--- src/rtl/if_id_skid_pkg.sv ---
// Shared IF/ID definitions for the Buceros RV32 core: bus widths,
// the reset PC and the NOP encoding that fills empty decode slots.
package if_id_skid_pkg;

  localparam int          INST_ADDR_BUS = 32;
  localparam int          INST_BUS      = 32;
  localparam logic [31:0] PC_RST_ADDR   = 32'h0000_0000;
  // addi x0, x0, 0
  localparam logic [31:0] NOP_INST_DEF  = 32'h0000_0013;

endpackage

--- src/rtl/if_id_skid_pipe_slot.sv ---
// One valid + payload register. Clear drops the valid bit but keeps
// the payload; a load with valid_d=0 also keeps the old payload, so
// the last PC stays visible while the slot is empty.
module if_id_skid_pipe_slot #(
  parameter int             W       = 64,
  parameter logic [W-1:0]   RST_VAL = '0
) (
  input  logic         clk,
  input  logic         rst_n,
  input  logic         clear,
  input  logic         load,
  input  logic         valid_d,
  input  logic [W-1:0] data_d,
  output logic         valid_q,
  output logic [W-1:0] data_q
);

  // Valid/payload register; clear wins over load.
  always_ff @(posedge clk or negedge rst_n) begin
    if (!rst_n) begin
      valid_q <= 1'b0;
      data_q  <= RST_VAL;
    end else if (clear) begin
      valid_q <= 1'b0;
    end else if (load) begin
      valid_q <= valid_d;
      if (valid_d) begin
        data_q <= data_d;
      end
    end
  end

endmodule

--- src/rtl/if_id_skid.sv ---
// IF/ID pipeline stage with optional one-entry skid buffer.
//
// Handshake: a beat moves on an interface in a cycle where valid and
// ready are both high at the rising edge. valid, once raised, is held
// with stable payload until taken (or the stage is flushed); ready may
// change freely. With SKID_EN=1, in_ready_o comes straight from a flop,
// so fetch sees no combinational path from decode's out_ready_i.
module if_id_skid
  import if_id_skid_pkg::*;
#(
  parameter int                ADDR_W   = INST_ADDR_BUS,
  parameter int                INST_W   = INST_BUS,
  parameter logic [ADDR_W-1:0] PC_RST   = PC_RST_ADDR[ADDR_W-1:0],
  parameter logic [INST_W-1:0] NOP_INST = NOP_INST_DEF[INST_W-1:0],
  parameter bit                SKID_EN  = 1'b1
) (
  input  logic              clk,
  input  logic              rst_n,
  input  logic              flush_i,
  input  logic              hold_i,
  input  logic              in_valid_i,
  output logic              in_ready_o,
  input  logic [ADDR_W-1:0] in_pc_i,
  input  logic [INST_W-1:0] in_inst_i,
  output logic              out_valid_o,
  input  logic              out_ready_i,
  output logic [ADDR_W-1:0] out_pc_o,
  output logic [INST_W-1:0] out_inst_o
);

  localparam int PW = ADDR_W + INST_W;

  logic          accept;
  logic          drain;
  logic          out_load;
  logic          skid_valid;
  logic [PW-1:0] skid_q;
  logic [PW-1:0] in_data;
  logic [PW-1:0] out_d;
  logic          out_valid_d;
  logic [PW-1:0] out_q;

  assign in_data  = {in_pc_i, in_inst_i};
  assign accept   = in_valid_i & in_ready_o;
  // hold_i masks decode's ready so the output register freezes.
  assign drain    = out_valid_o & out_ready_i & ~hold_i;
  assign out_load = ~out_valid_o | drain;

  // Output slot source: the skid entry is older than any new input, so it goes first.
  always_comb begin
    out_d       = in_data;
    out_valid_d = accept;
    if (skid_valid) begin
      out_d       = skid_q;
      out_valid_d = 1'b1;
    end
  end

  if_id_skid_pipe_slot #(
    .W       (PW),
    .RST_VAL ({PC_RST, NOP_INST})
  ) u_out_slot (
    .clk     (clk),
    .rst_n   (rst_n),
    .clear   (flush_i),
    .load    (out_load),
    .valid_d (out_valid_d),
    .data_d  (out_d),
    .valid_q (out_valid_o),
    .data_q  (out_q)
  );

  generate
    if (SKID_EN) begin : g_skid
      logic skid_load;

      // Skid refills when its entry moves to the output, or captures a
      // beat that arrives while the output is stalled.
      assign skid_load  = (out_load & skid_valid) | (~out_load & accept);
      assign in_ready_o = ~skid_valid;

      if_id_skid_pipe_slot #(
        .W       (PW),
        .RST_VAL ('0)
      ) u_skid_slot (
        .clk     (clk),
        .rst_n   (rst_n),
        .clear   (flush_i),
        .load    (skid_load),
        .valid_d (accept),
        .data_d  (in_data),
        .valid_q (skid_valid),
        .data_q  (skid_q)
      );
    end else begin : g_no_skid
      assign skid_valid = 1'b0;
      assign skid_q     = '0;
      assign in_ready_o = out_load;
    end
  endgenerate

  // Empty slots always present a NOP so decode never sees stale encodings.
  assign out_pc_o   = out_q[PW-1:INST_W];
  assign out_inst_o = out_valid_o ? out_q[INST_W-1:0] : NOP_INST;

endmodule

--- config.mk ---
export PLATFORM = asap7
export DESIGN_NAME = if_id_skid
export DESIGN_NICKNAME = d
export VERILOG_FILES = /design/src/rtl/if_id_skid_pkg.sv /design/src/rtl/if_id_skid_pipe_slot.sv /design/src/rtl/if_id_skid.sv
export SDC_FILE = /design/constraint.sdc
export NUM_CORES = 1
export LEC_CHECK = 0
export BUFFER_PORTS_ARGS = -buffer_cell BUFx3_ASAP7_75t_R
export CORE_MARGIN = 3
export CORE_UTILIZATION = 54
export CORNER = TC
export CTS_CLUSTER_SIZE = 10
export DETAILED_ROUTE_END_ITERATION = 8
export GPL_ROUTABILITY_DRIVEN = 0
export PLACE_DENSITY = 0.9
export SYNTH_ARGS = -nofsm -noshare
export SYNTH_HDL_FRONTEND = slang
export SYNTH_SLANG_ARGS = --single-unit
--- constraint.sdc ---
# times in ps, capacitances in fF
create_clock -name clk -period 540 [get_ports clk]
set_input_delay 108 -clock clk [delete_from_list [all_inputs] [get_ports clk]]
set_output_delay 108 -clock clk [all_outputs]
set_load 2 [all_outputs]
Word-level counts from Yosys, hierarchy flattened. Cells that the tools add are included.

Register bits: 130. Input bits: 70. Output and inout bits: 66. Word-level logic and storage cells: 27.

Mux-type cells: 7. Bitwise operators: 12. Reductions and logical operators: 4.

Operators with widths (count): $mux W64 (1); $mux W32 (1); $reduce_and A3 Y1 (2); $and A1 B1 Y1 (5); $mux W1 (5); $not A1 Y1 (5); $reduce_bool A2 Y1 (2); $or A1 B1 Y1 (2).

Longest topological paths before layout. Gate-level depths: netlist (run 1).

Depth in word-level cells: 8. Gate-level depth with buffers: 7.

Cells and area by module. A second synthesis (run 1) with hierarchy kept.

Cell total of the unflattened synthesis: 773. Area, all modules: 103.037 um2.

By module, submodules not included: if_id_skid_pipe_slot (times used 2, cells an instance 293, area an instance 43.390 um2, sequential area each 24.640 um2); if_id_skid (times used 1, cells an instance 187, area an instance 16.257 um2, sequential area each 0.000 um2).

Worst setup path before layout (run 1). Ideal clock, no wire load.

Kind: reg-to-output. Start: register u_out_slot.valid_q. End: output port out_inst_o[21]. Arrival time: 178.0 ps. Required time: 432.0 ps. Path slack: 254.0 ps. Cell stages (with the launch flop): 4. Path through: DFFASRHQNx1 -> BUFx2 -> BUFx2 -> NOR2x1.

Longest elaborated chain between the ends: 1.

RTL lines: from (decl) (RTL line if_id_skid_pipe_slot.sv:14) `output logic valid_q,`; from (signal assigned) (RTL line if_id_skid_pipe_slot.sv:26) `valid_q <= valid_d;`; $mux W32 (RTL line if_id_skid.sv:104) `assign out_inst_o = out_valid_o ? out_q[INST_W-1:0] : NOP_INST;`; to (decl) (RTL line if_id_skid.sv:28) `output logic [INST_W-1:0] out_inst_o`.

No other way between the ends.

Worst setup path in the final report (run 1).
Start: register u_out_slot.valid_q. End: output port out_inst_o[30].

Same word-level chain as after synthesis.

==> results by group, run 1 <==
Cells and area
  – Area of the multi-input gates: 40.05 um^2
  – Share of cells above drive strength 1: 26.43%
  – Final net count: 984
  – Ant diodes: 0
  – Layout area overhead: 17.94%
  – Fillers: 906
  – FF/Latch Area: 49.28 um^2

Die
  – Die W: 19.68 um
  – Initial Util: 56.11%
  – Core area: 180.0 um^2
  – DIE AREA: 387.1 um^2
  – Die height: 19.68 um
  – Rows: 49
  – Ports: 136

Synthesis
  – Area share of the largest cell type after synthesis: 48.79%
  – Cell area after synthesis: 101.0 um^2
  – Yosys warns: 1
  – Top-count cell post-synth: DFFASRHQNx1
  – Synth cell types: 17
  – Main area contributors after synthesis: DFFASRHQNx1 (49%), AO21x1 (11%), NOR2x1 (8.1%)
  – Ys async rst share: 100.0%
  – Seq cells post-synth: 130
  – Area leader, netlist: DFFASRHQNx1
  – Mean Syn Cell Area: 0.1417 um^2
  – Prevailing post-synth register cell: DFFASRHQNx1
  – Syn Inst Count: 713
  – Commonest cells post-synth: DFFASRHQNx1 (130), AO21x1 (129), NOR2x1 (93)
  – Sequential-to-total area share from yosys stat: 48.79%

STA
  – Maximum clock rate: 2564 MHz
  – Final Slew Violations: 0
  – RSZ-0062 raised after global routing: false
  – Final Hold Viols: 0
  – Setup-failing EPs final: 0
  – Min cycle time layout: 390.0 ps
  – Final worst-path cycle share: 72.22%
  – Final Skew: 4.235 ps
  – Setup TNS: 0 ps
  – Worst-margin pin slew: 281.9 ps
  – Final WS setup: 150.0 ps
  – Slew HR: 11.92%
  – Hold slack: 43.80 ps

Placed design
  – Dpl hpwl: 1.496 mm
  – IO Port Bufs: 135
  – Dpl ws: 186.1 ps

Hold path
  – Min-Delay Path Class: primary input to async pin

Global routing
  – Largest net degree at the start of global routing: 99
  – GRT Total Usage: 6.650%
  – GR Overflow Total: 0
  – Vias in the first global route: 6266
  – First-pass GRT wire length: 3.339 mm

Route
  – Pre-antenna DRT Iters: 4
  – Final Routed Wirelength: 2.167 mm
  – Post-route ant nets: 0
  – M4 Wirelength: 330 um
  – Vias: 6963
  – M2 WL: 711 um
  – M3 Wirelength: 945 um
  – DR WL/cell: 2.114 um
  – DRC: 0
  – Vias per cell: 6.793
  – Initial DRC count: 184

Clock network
  – Cts bufs inserted: 17
  – Post CTS Setup Buffer Count: 0
  – Worst-Skew Late Latency: 82 ps
  – Post-CTS Hold Fix Bufs: 0
  – H-tree depth: 4
  – Clock buffer depth: 2
  – Post-CTS Resized: 0
  – Clock Root Buffer: BUFx4
  – Sinks on Clock Net: 130
  – TritonCTS clock tree: done
  – Clock-pin slew on the worst setup and hold paths: 15 ps

Pwr
  – Leakage power: 80.53 nW
  – Sw Ratio: 29.62%
  – Seq pwr share: 42.2%
  – Clock power frac: 32.9%
  – P per Cell Area: 7801 nW/um^2
  – Switch Pwr: 275.3 uW
  – Pint: 654.0 uW
  – Combinational Power Share: 24.8%
  – Worst vdd ir: 2.374 mV

Critical path
  – CP max FO: 29
  – Worst setup SP type: flip-flop
  – Type of destination of the critical path: output port
  – Required @ worst endpoint: 432 ps
  – Critical path class: flip-flop to output port
  – Crit path arrival time: 282 ps

Job
  – Max-cap violations: 0

Status
  – Status: finished, final reports clean
## registers in the layout, indices dropped and copies added, names as in the netlist
signal,cells
u_out_slot.data_q,64
g_skid.u_skid_slot.data_q,64
g_skid.u_skid_slot.valid_q,1
u_out_slot.valid_q,1
## placed cells by master, fill, tap and decap left out, types with 3 or more instances in the layout
master,n
AO21x1,128
AOI21x1,64
BUFx10,21
BUFx3,139
BUFx6f,3
BUFx8,4
DFFASRHQNx1,130
INVx1,67
INVx3,3
NAND2x1,4
NOR2x1,93
OA21x2,66
OR3x1,64
TIEHIx1,130
## final timing paths
| path | cells after the start | slack, ps | start | endpoint |
|---|---|---|---|---|
| worst max-delay path | 3 | 150 | u_out_slot.valid_q | out_inst_o[30] |
| worst min-delay path | 1 | 44 | rst_n | u_out_slot.data_q[47] |
| worst max register to register | 4 | 171 | g_skid.u_skid_slot.valid_q | u_out_slot.data_q[44] |
| max in group asynchronous | 2 | 311 | rst_n | g_skid.u_skid_slot.data_q[49] |
| min in group clk | 2 | 46 | in_pc_i[15] | g_skid.u_skid_slot.data_q[47] |
| worst min register to register | 2 | 72 | u_out_slot.data_q[44] | u_out_slot.data_q[44] |
## cell type report
type	count	share of cell area (%)
inverters	68	2.521
flip-flops and latches	130	41.37
clock inverters	5	0.3549
clock buffers	27	4.222
tie cells	130	4.773
multi-input cells	424	33.62
well taps	98	2.399
repair buffers	143	10.75
## power by group through the flow
| stage | registers [mW] | logic [mW] | clock network, mW |
|---|---|---|---|
| 6_report | 0.392 | 0.231 | 0.306 |
| 5_1_grt | 0.396 | 0.245 | 0.317 |
| 4_1_cts | 0.393 | 0.233 | 0.309 |
| 3_5_place_dp | 0.397 | 0.232 | 0 |
| 3_3_place_gp | 0.396 | 0.229 | 0 |
| 2_1_floorplan | 0.392 | 0.189 | 0 |
## layer usage
| layer | vias to the layer above | share of wire [%] | global-route usage [%] |
|---|---|---|---|
| M1 | 2588 | - | - |
| M2 | 3765 | 33 | 13.74 |
| M3 | 501 | 44 | 11.57 |
| M4 | 105 | 15 | 3.980 |
| M5 | 4 | 8.3 | 3.735 |
| M6 | 0 | 0 | 0 |
| M7 | - | 0 | 0 |
## cells by family (layout without fill, tap and decap cells)
group / Yosys count / after routing / synth area share (%)
AOI/OAI and AO/OA: 259 / 259 / 25.23
buffers and inverters: 158 / 243 / 11.53
DFF: 130 / 130 / 48.79
other: 1 / 130 / 0.04330
and+or+nand+nor: 165 / 165 / 14.41
## worst max-delay path, stage by stage, from the launching register on
cell,delay [ps]
DFFASRHQNx1,66
BUFx3,54
NOR2x1,30
BUFx3,27
## metrics by stage
step / instance area, um^2 / std cells / total power, mW / utilization, %
detailed placement: 113.7 / 993 / 0.6299 / 63.14
global placement: 113.7 / 993 / 0.6245 / 63.14
finish: 119.1 / 1025 / 0.9294 / 66.17
floorplan: 106.7 / 842 / 0.5817 / -
CTS: 119.1 / 1025 / 0.9346 / 66.17
global route: 119.1 / 1025 / 0.9582 / 66.17
No activity file was read; power rests on OpenSTA's default activity.
==> run 2, diff against run 1 <==
clock period = 405 ps   (was 540 ps; I/O delays follow)
==> results by group, run 2 (same netlist as run 1, synthesis figures left out) <==
Global routing
  – GRT Total Usage: 6.899%
  – Largest net degree at the start of global routing: 93
  – Vias in the first global route: 6404
  – GR Overflow Total: 0
  – First-pass GRT wire length: 3.430 mm

STA
  – Maximum clock rate: 2763 MHz
  – Setup TNS: 0 ps
  – RSZ-0062 raised after global routing: false
  – Worst-margin pin slew: 271.7 ps
  – Final worst-path cycle share: 89.36%
  – Final Skew: 4.694 ps
  – Setup-failing EPs final: 0
  – Final Hold Viols: 0
  – Slew HR: 15.08%
  – Min cycle time layout: 361.9 ps
  – Final Slew Violations: 0

Route
  – M3 Wirelength: 987 um
  – Vias per cell: 6.748
  – Final Routed Wirelength: 2.221 mm
  – M4 Wirelength: 355 um
  – Pre-antenna DRT Iters: 4
  – M2 WL: 705 um
  – Post-route ant nets: 0
  – DR WL/cell: 2.154 um
  – DRC: 0
  – Vias: 6957
  – Initial DRC count: 234

Clock network
  – TritonCTS clock tree: done
  – Cts bufs inserted: 17
  – Post-CTS Hold Fix Bufs: 0
  – H-tree depth: 4
  – Sinks on Clock Net: 130
  – Post-CTS Resized: 0
  – Clock-pin slew on the worst setup and hold paths: 15 ps
  – Clock Root Buffer: BUFx4
  – Worst-Skew Late Latency: 83 ps
  – Clock buffer depth: 2
  – Post CTS Setup Buffer Count: 0

Die
  – Core area: 180.0 um^2
  – Die W: 19.68 um
  – Rows: 49
  – Initial Util: 56.11%
  – Ports: 136
  – Die height: 19.68 um
  – DIE AREA: 387.1 um^2

Critical path
  – Crit path arrival time: 281 ps
  – Worst setup SP type: flip-flop
  – Required @ worst endpoint: 324 ps
  – CP most frequent cell: BUFx3
  – CP peak stage delay: 66 ps
  – Critical path class: flip-flop to output port
  – Slowest CP cell: DFFASRHQNx1
  – Reg2Reg Depth: 5
  – CP max FO: 29
  – Type of destination of the critical path: output port
  – Worst path cell trace: BUFx3 -> NOR2x1 -> BUFx3
  – Reg2reg setup slack: 79 ps
  – Reg2reg end: u_out_slot.data_q[60]
  – Reg-to-Reg Start: g_skid.u_skid_slot.valid_q

Cells and area
  – Share of cells above drive strength 1: 26.90%
  – Biggest regs: g_skid.u_skid_slot.data_q x64, u_out_slot.data_q x64
  – Ant diodes: 0
  – Final net count: 991
  – Commonest non-fill, non-tap cell in the layout: BUFx3
  – Most frequent cells in the layout: BUFx3 (144), DFFASRHQNx1 (130), TIEHIx1 (130)
  – Layout area overhead: 18.24%
  – Fillers: 929

Placed design
  – Dpl hpwl: 1.577 mm
  – IO Port Bufs: 135

Status
  – Status: finished, final reports clean

Job
  – Max-cap violations: 0

Pwr
  – Worst vdd ir: 3.788 mV
  – Total Power: 1.221 mW
  – Leakage power: 80.98 nW
  – P per Cell Area: 10220 nW/um^2

Hold path
  – Min-Delay Path Class: primary input to async pin
## run 2: final cells by class
type | count | area [um^2] | share of cell area (%)
tie cells | 130 | 5.686 | 4.761
clock buffers | 25 | 4.578 | 3.833
inverters | 68 | 3.003 | 2.515
multi-input cells | 424 | 40.05 | 33.53
clock inverters | 6 | 0.5103 | 0.4272
well taps | 98 | 2.858 | 2.393
repair buffers | 150 | 13.47 | 11.28
flip-flops and latches | 130 | 49.28 | 41.26
## run 2: worst max path at each step
stage / start / end / slack [ps] / cells past startpoint
2_1_floorplan: u_out_slot.valid_q / out_inst_o[21] / 146 / 3
3_3_place_gp: out_ready_i / u_out_slot.data_q[48] / 102 / 6
3_5_place_dp: out_ready_i / u_out_slot.data_q[60] / 101 / 6
4_1_cts: u_out_slot.valid_q / out_inst_o[31] / 43 / 3
5_1_grt: u_out_slot.valid_q / out_inst_o[31] / 32 / 3
6_report: u_out_slot.valid_q / out_inst_o[31] / 43 / 3
## run 2: worst max-delay path: cells and delay by family, from the launching register on
kind          cells  cell delay (ps)
buf+inv           2               82
flops             1               66
simple gates      1               29
## run 2: where the power goes
group          total (mW)  internal (mW)  switching [mW]
clock               0.387          0.235           0.151
sequential          0.523          0.456          0.0676
combinational       0.311          0.161           0.150
total                1.22          0.852           0.368
## run 2: stage by stage
step           cell area, um^2  util (%)  hold slack [ps]  cells  setup WS, ps
2_1_floorplan            106.7         -            54.33    842         146.0
3_3_place_gp             114.4     63.52            72.03   1000         101.7
3_5_place_dp             114.4     63.52            72.21   1000         101.2
4_1_cts                  119.4     66.34            15.47   1031         43.09
5_1_grt                  119.4     66.34            11.19   1031         31.86
6_report                 119.4     66.34            12.98   1031         43.10
## run 2: layer usage
metal / GRT usage, % / vias to the layer above / part of all wire [%]
M7: 0 / - / 0
M6: 0 / 0 / 0
M5: 3.643 / 4 / 7.8
M4: 4.361 / 97 / 16
M3: 12.10 / 488 / 44
M2: 14.13 / 3767 / 32
M1: - / 2601 / -
==> run 3, diff against run 2 <==
RECOVER_POWER = 50   (was not set)
==> results by group, run 3 (same netlist as run 1, synthesis figures left out) <==
Cells and area
  – Ant diodes: 0
  – Area of the multi-input gates: 40.05 um^2
  – Biggest regs: g_skid.u_skid_slot.data_q x64, u_out_slot.data_q x64
  – Fillers: 942
  – Most frequent cells in the layout: DFFASRHQNx1 (130), TIEHIx1 (130), AO21x1 (128)
  – Share of cells above drive strength 1: 26.90%
  – Final net count: 991
  – Final instance area: 118.8 um^2
  – Layout area overhead: 17.61%
  – FF/Latch Area: 49.28 um^2

Critical path
  – Required @ worst endpoint: 324 ps
  – Crit path arrival time: 302 ps
  – Type of destination of the critical path: output port
  – Worst setup SP type: flip-flop
  – CP max FO: 38
  – Critical path class: flip-flop to output port

STA
  – Final Slew Violations: 0
  – Setup TNS: 0 ps
  – Worst-margin pin slew: 252.4 ps
  – Final Skew: 4.819 ps
  – Final worst-path cycle share: 94.59%
  – Maximum clock rate: 2610 MHz
  – Final Hold Viols: 0
  – RSZ-0062 raised after global routing: false
  – Hold slack: 16.88 ps
  – Min cycle time layout: 383.1 ps
  – Slew HR: 21.13%
  – Setup-failing EPs final: 0

Route
  – DRC: 0
  – DR WL/cell: 2.153 um
  – Post-route ant nets: 0
  – Final Routed Wirelength: 2.220 mm
  – Pre-antenna DRT Iters: 4
  – Vias: 6959
  – Initial DRC count: 254
  – Vias per cell: 6.750

Global routing
  – Vias in the first global route: 6404
  – Largest net degree at the start of global routing: 93
  – First-pass GRT wire length: 3.430 mm
  – GR Overflow Total: 0
  – GRT Total Usage: 6.899%

Die
  – Die W: 19.68 um
  – DIE AREA: 387.1 um^2
  – Ports: 136
  – Core area: 180.0 um^2
  – Initial Util: 56.11%
  – Rows: 49
  – Die height: 19.68 um

Clock network
  – Worst-Skew Late Latency: 83 ps
  – Clock-pin slew on the worst setup and hold paths: 15 ps
  – Post-CTS Resized: 0
  – Clock Root Buffer: BUFx4
  – H-tree depth: 4
  – TritonCTS clock tree: done
  – Sinks on Clock Net: 130
  – Post CTS Setup Buffer Count: 0
  – Cts bufs inserted: 17
  – Post-CTS Hold Fix Bufs: 0
  – Clock buffer depth: 2

Pwr
  – Worst vdd ir: 3.785 mV
  – Leakage power: 79.45 nW
  – P per Cell Area: 10210 nW/um^2

Placed design
  – IO Port Bufs: 135
  – Dpl hpwl: 1.577 mm
  – Placement-stage cell area: 114.4 um^2

Job
  – Max-cap violations: 0

Status
  – Status: finished, final reports clean

Hold path
  – Min-Delay Path Class: primary input to flip-flop
-- run 3: cell types whose count changed in the layout (fill, tap and decap cells not counted) --
cell / before / now
BUFx6f: 6 / 4
BUFx3: 144 / 110
BUFx2: 3 / 39
-- run 3: final timing paths --
| kind | start | endpoint | slack [ps] | cells after the start |
|---|---|---|---|---|
| worst max-delay path | g_skid.u_skid_slot.valid_q | in_ready_o | 22 | 2 |
| worst min-delay path | in_pc_i[29] | g_skid.u_skid_slot.data_q[61] | 17 | 2 |
| worst max register to register | g_skid.u_skid_slot.valid_q | u_out_slot.data_q[60] | 87 | 5 |
| worst min register to register | u_out_slot.data_q[33] | u_out_slot.data_q[33] | 72 | 2 |
| max in group asynchronous | rst_n | g_skid.u_skid_slot.data_q[27] | 186 | 2 |
| min in group asynchronous | rst_n | u_out_slot.data_q[48] | 31 | 1 |
-- run 3: worst max-delay path, stage by stage (launching register included) --
cell,delay (ps)
DFFASRHQNx1,71
BUFx2,86
BUFx3,45
-- run 3: layout make-up --
type	count	area share, %
flip-flops and latches	130	41.48
multi-input cells	424	33.71
repair buffers	150	10.80
tie cells	130	4.786
clock buffers	25	3.854
inverters	68	2.528
well taps	98	2.405
clock inverters	6	0.4296
-- run 3: power by group --
| group | internal, mW | switching [mW] | total [mW] |
|---|---|---|---|
| Sequential | 0.456 | 0.0676 | 0.524 |
| Combinational | 0.154 | 0.149 | 0.303 |
| Clock | 0.235 | 0.151 | 0.387 |
-- run 3: stage by stage --
step	total power, mW	std cells	setup WS [ps]	util, %
final	1.213	1031	21.90	65.99
after CTS	1.227	1031	43.09	66.34
after global routing	1.252	1031	16.99	65.99
after global placement	0.8353	1000	101.7	63.52
after floorplan	0.7756	842	146.0	-
after detailed placement	0.8424	1000	101.2	63.52
-- run 3: per-layer routing --
metal  GRT usage (%)  routed length, um  up-vias
M1                 -                  -     2601
M2             14.13                703     3748
M3             12.10                984      505
M4             4.361                358      101
M5             3.643                173        4
M6                 0                  0        0
M7                 0                  0        -
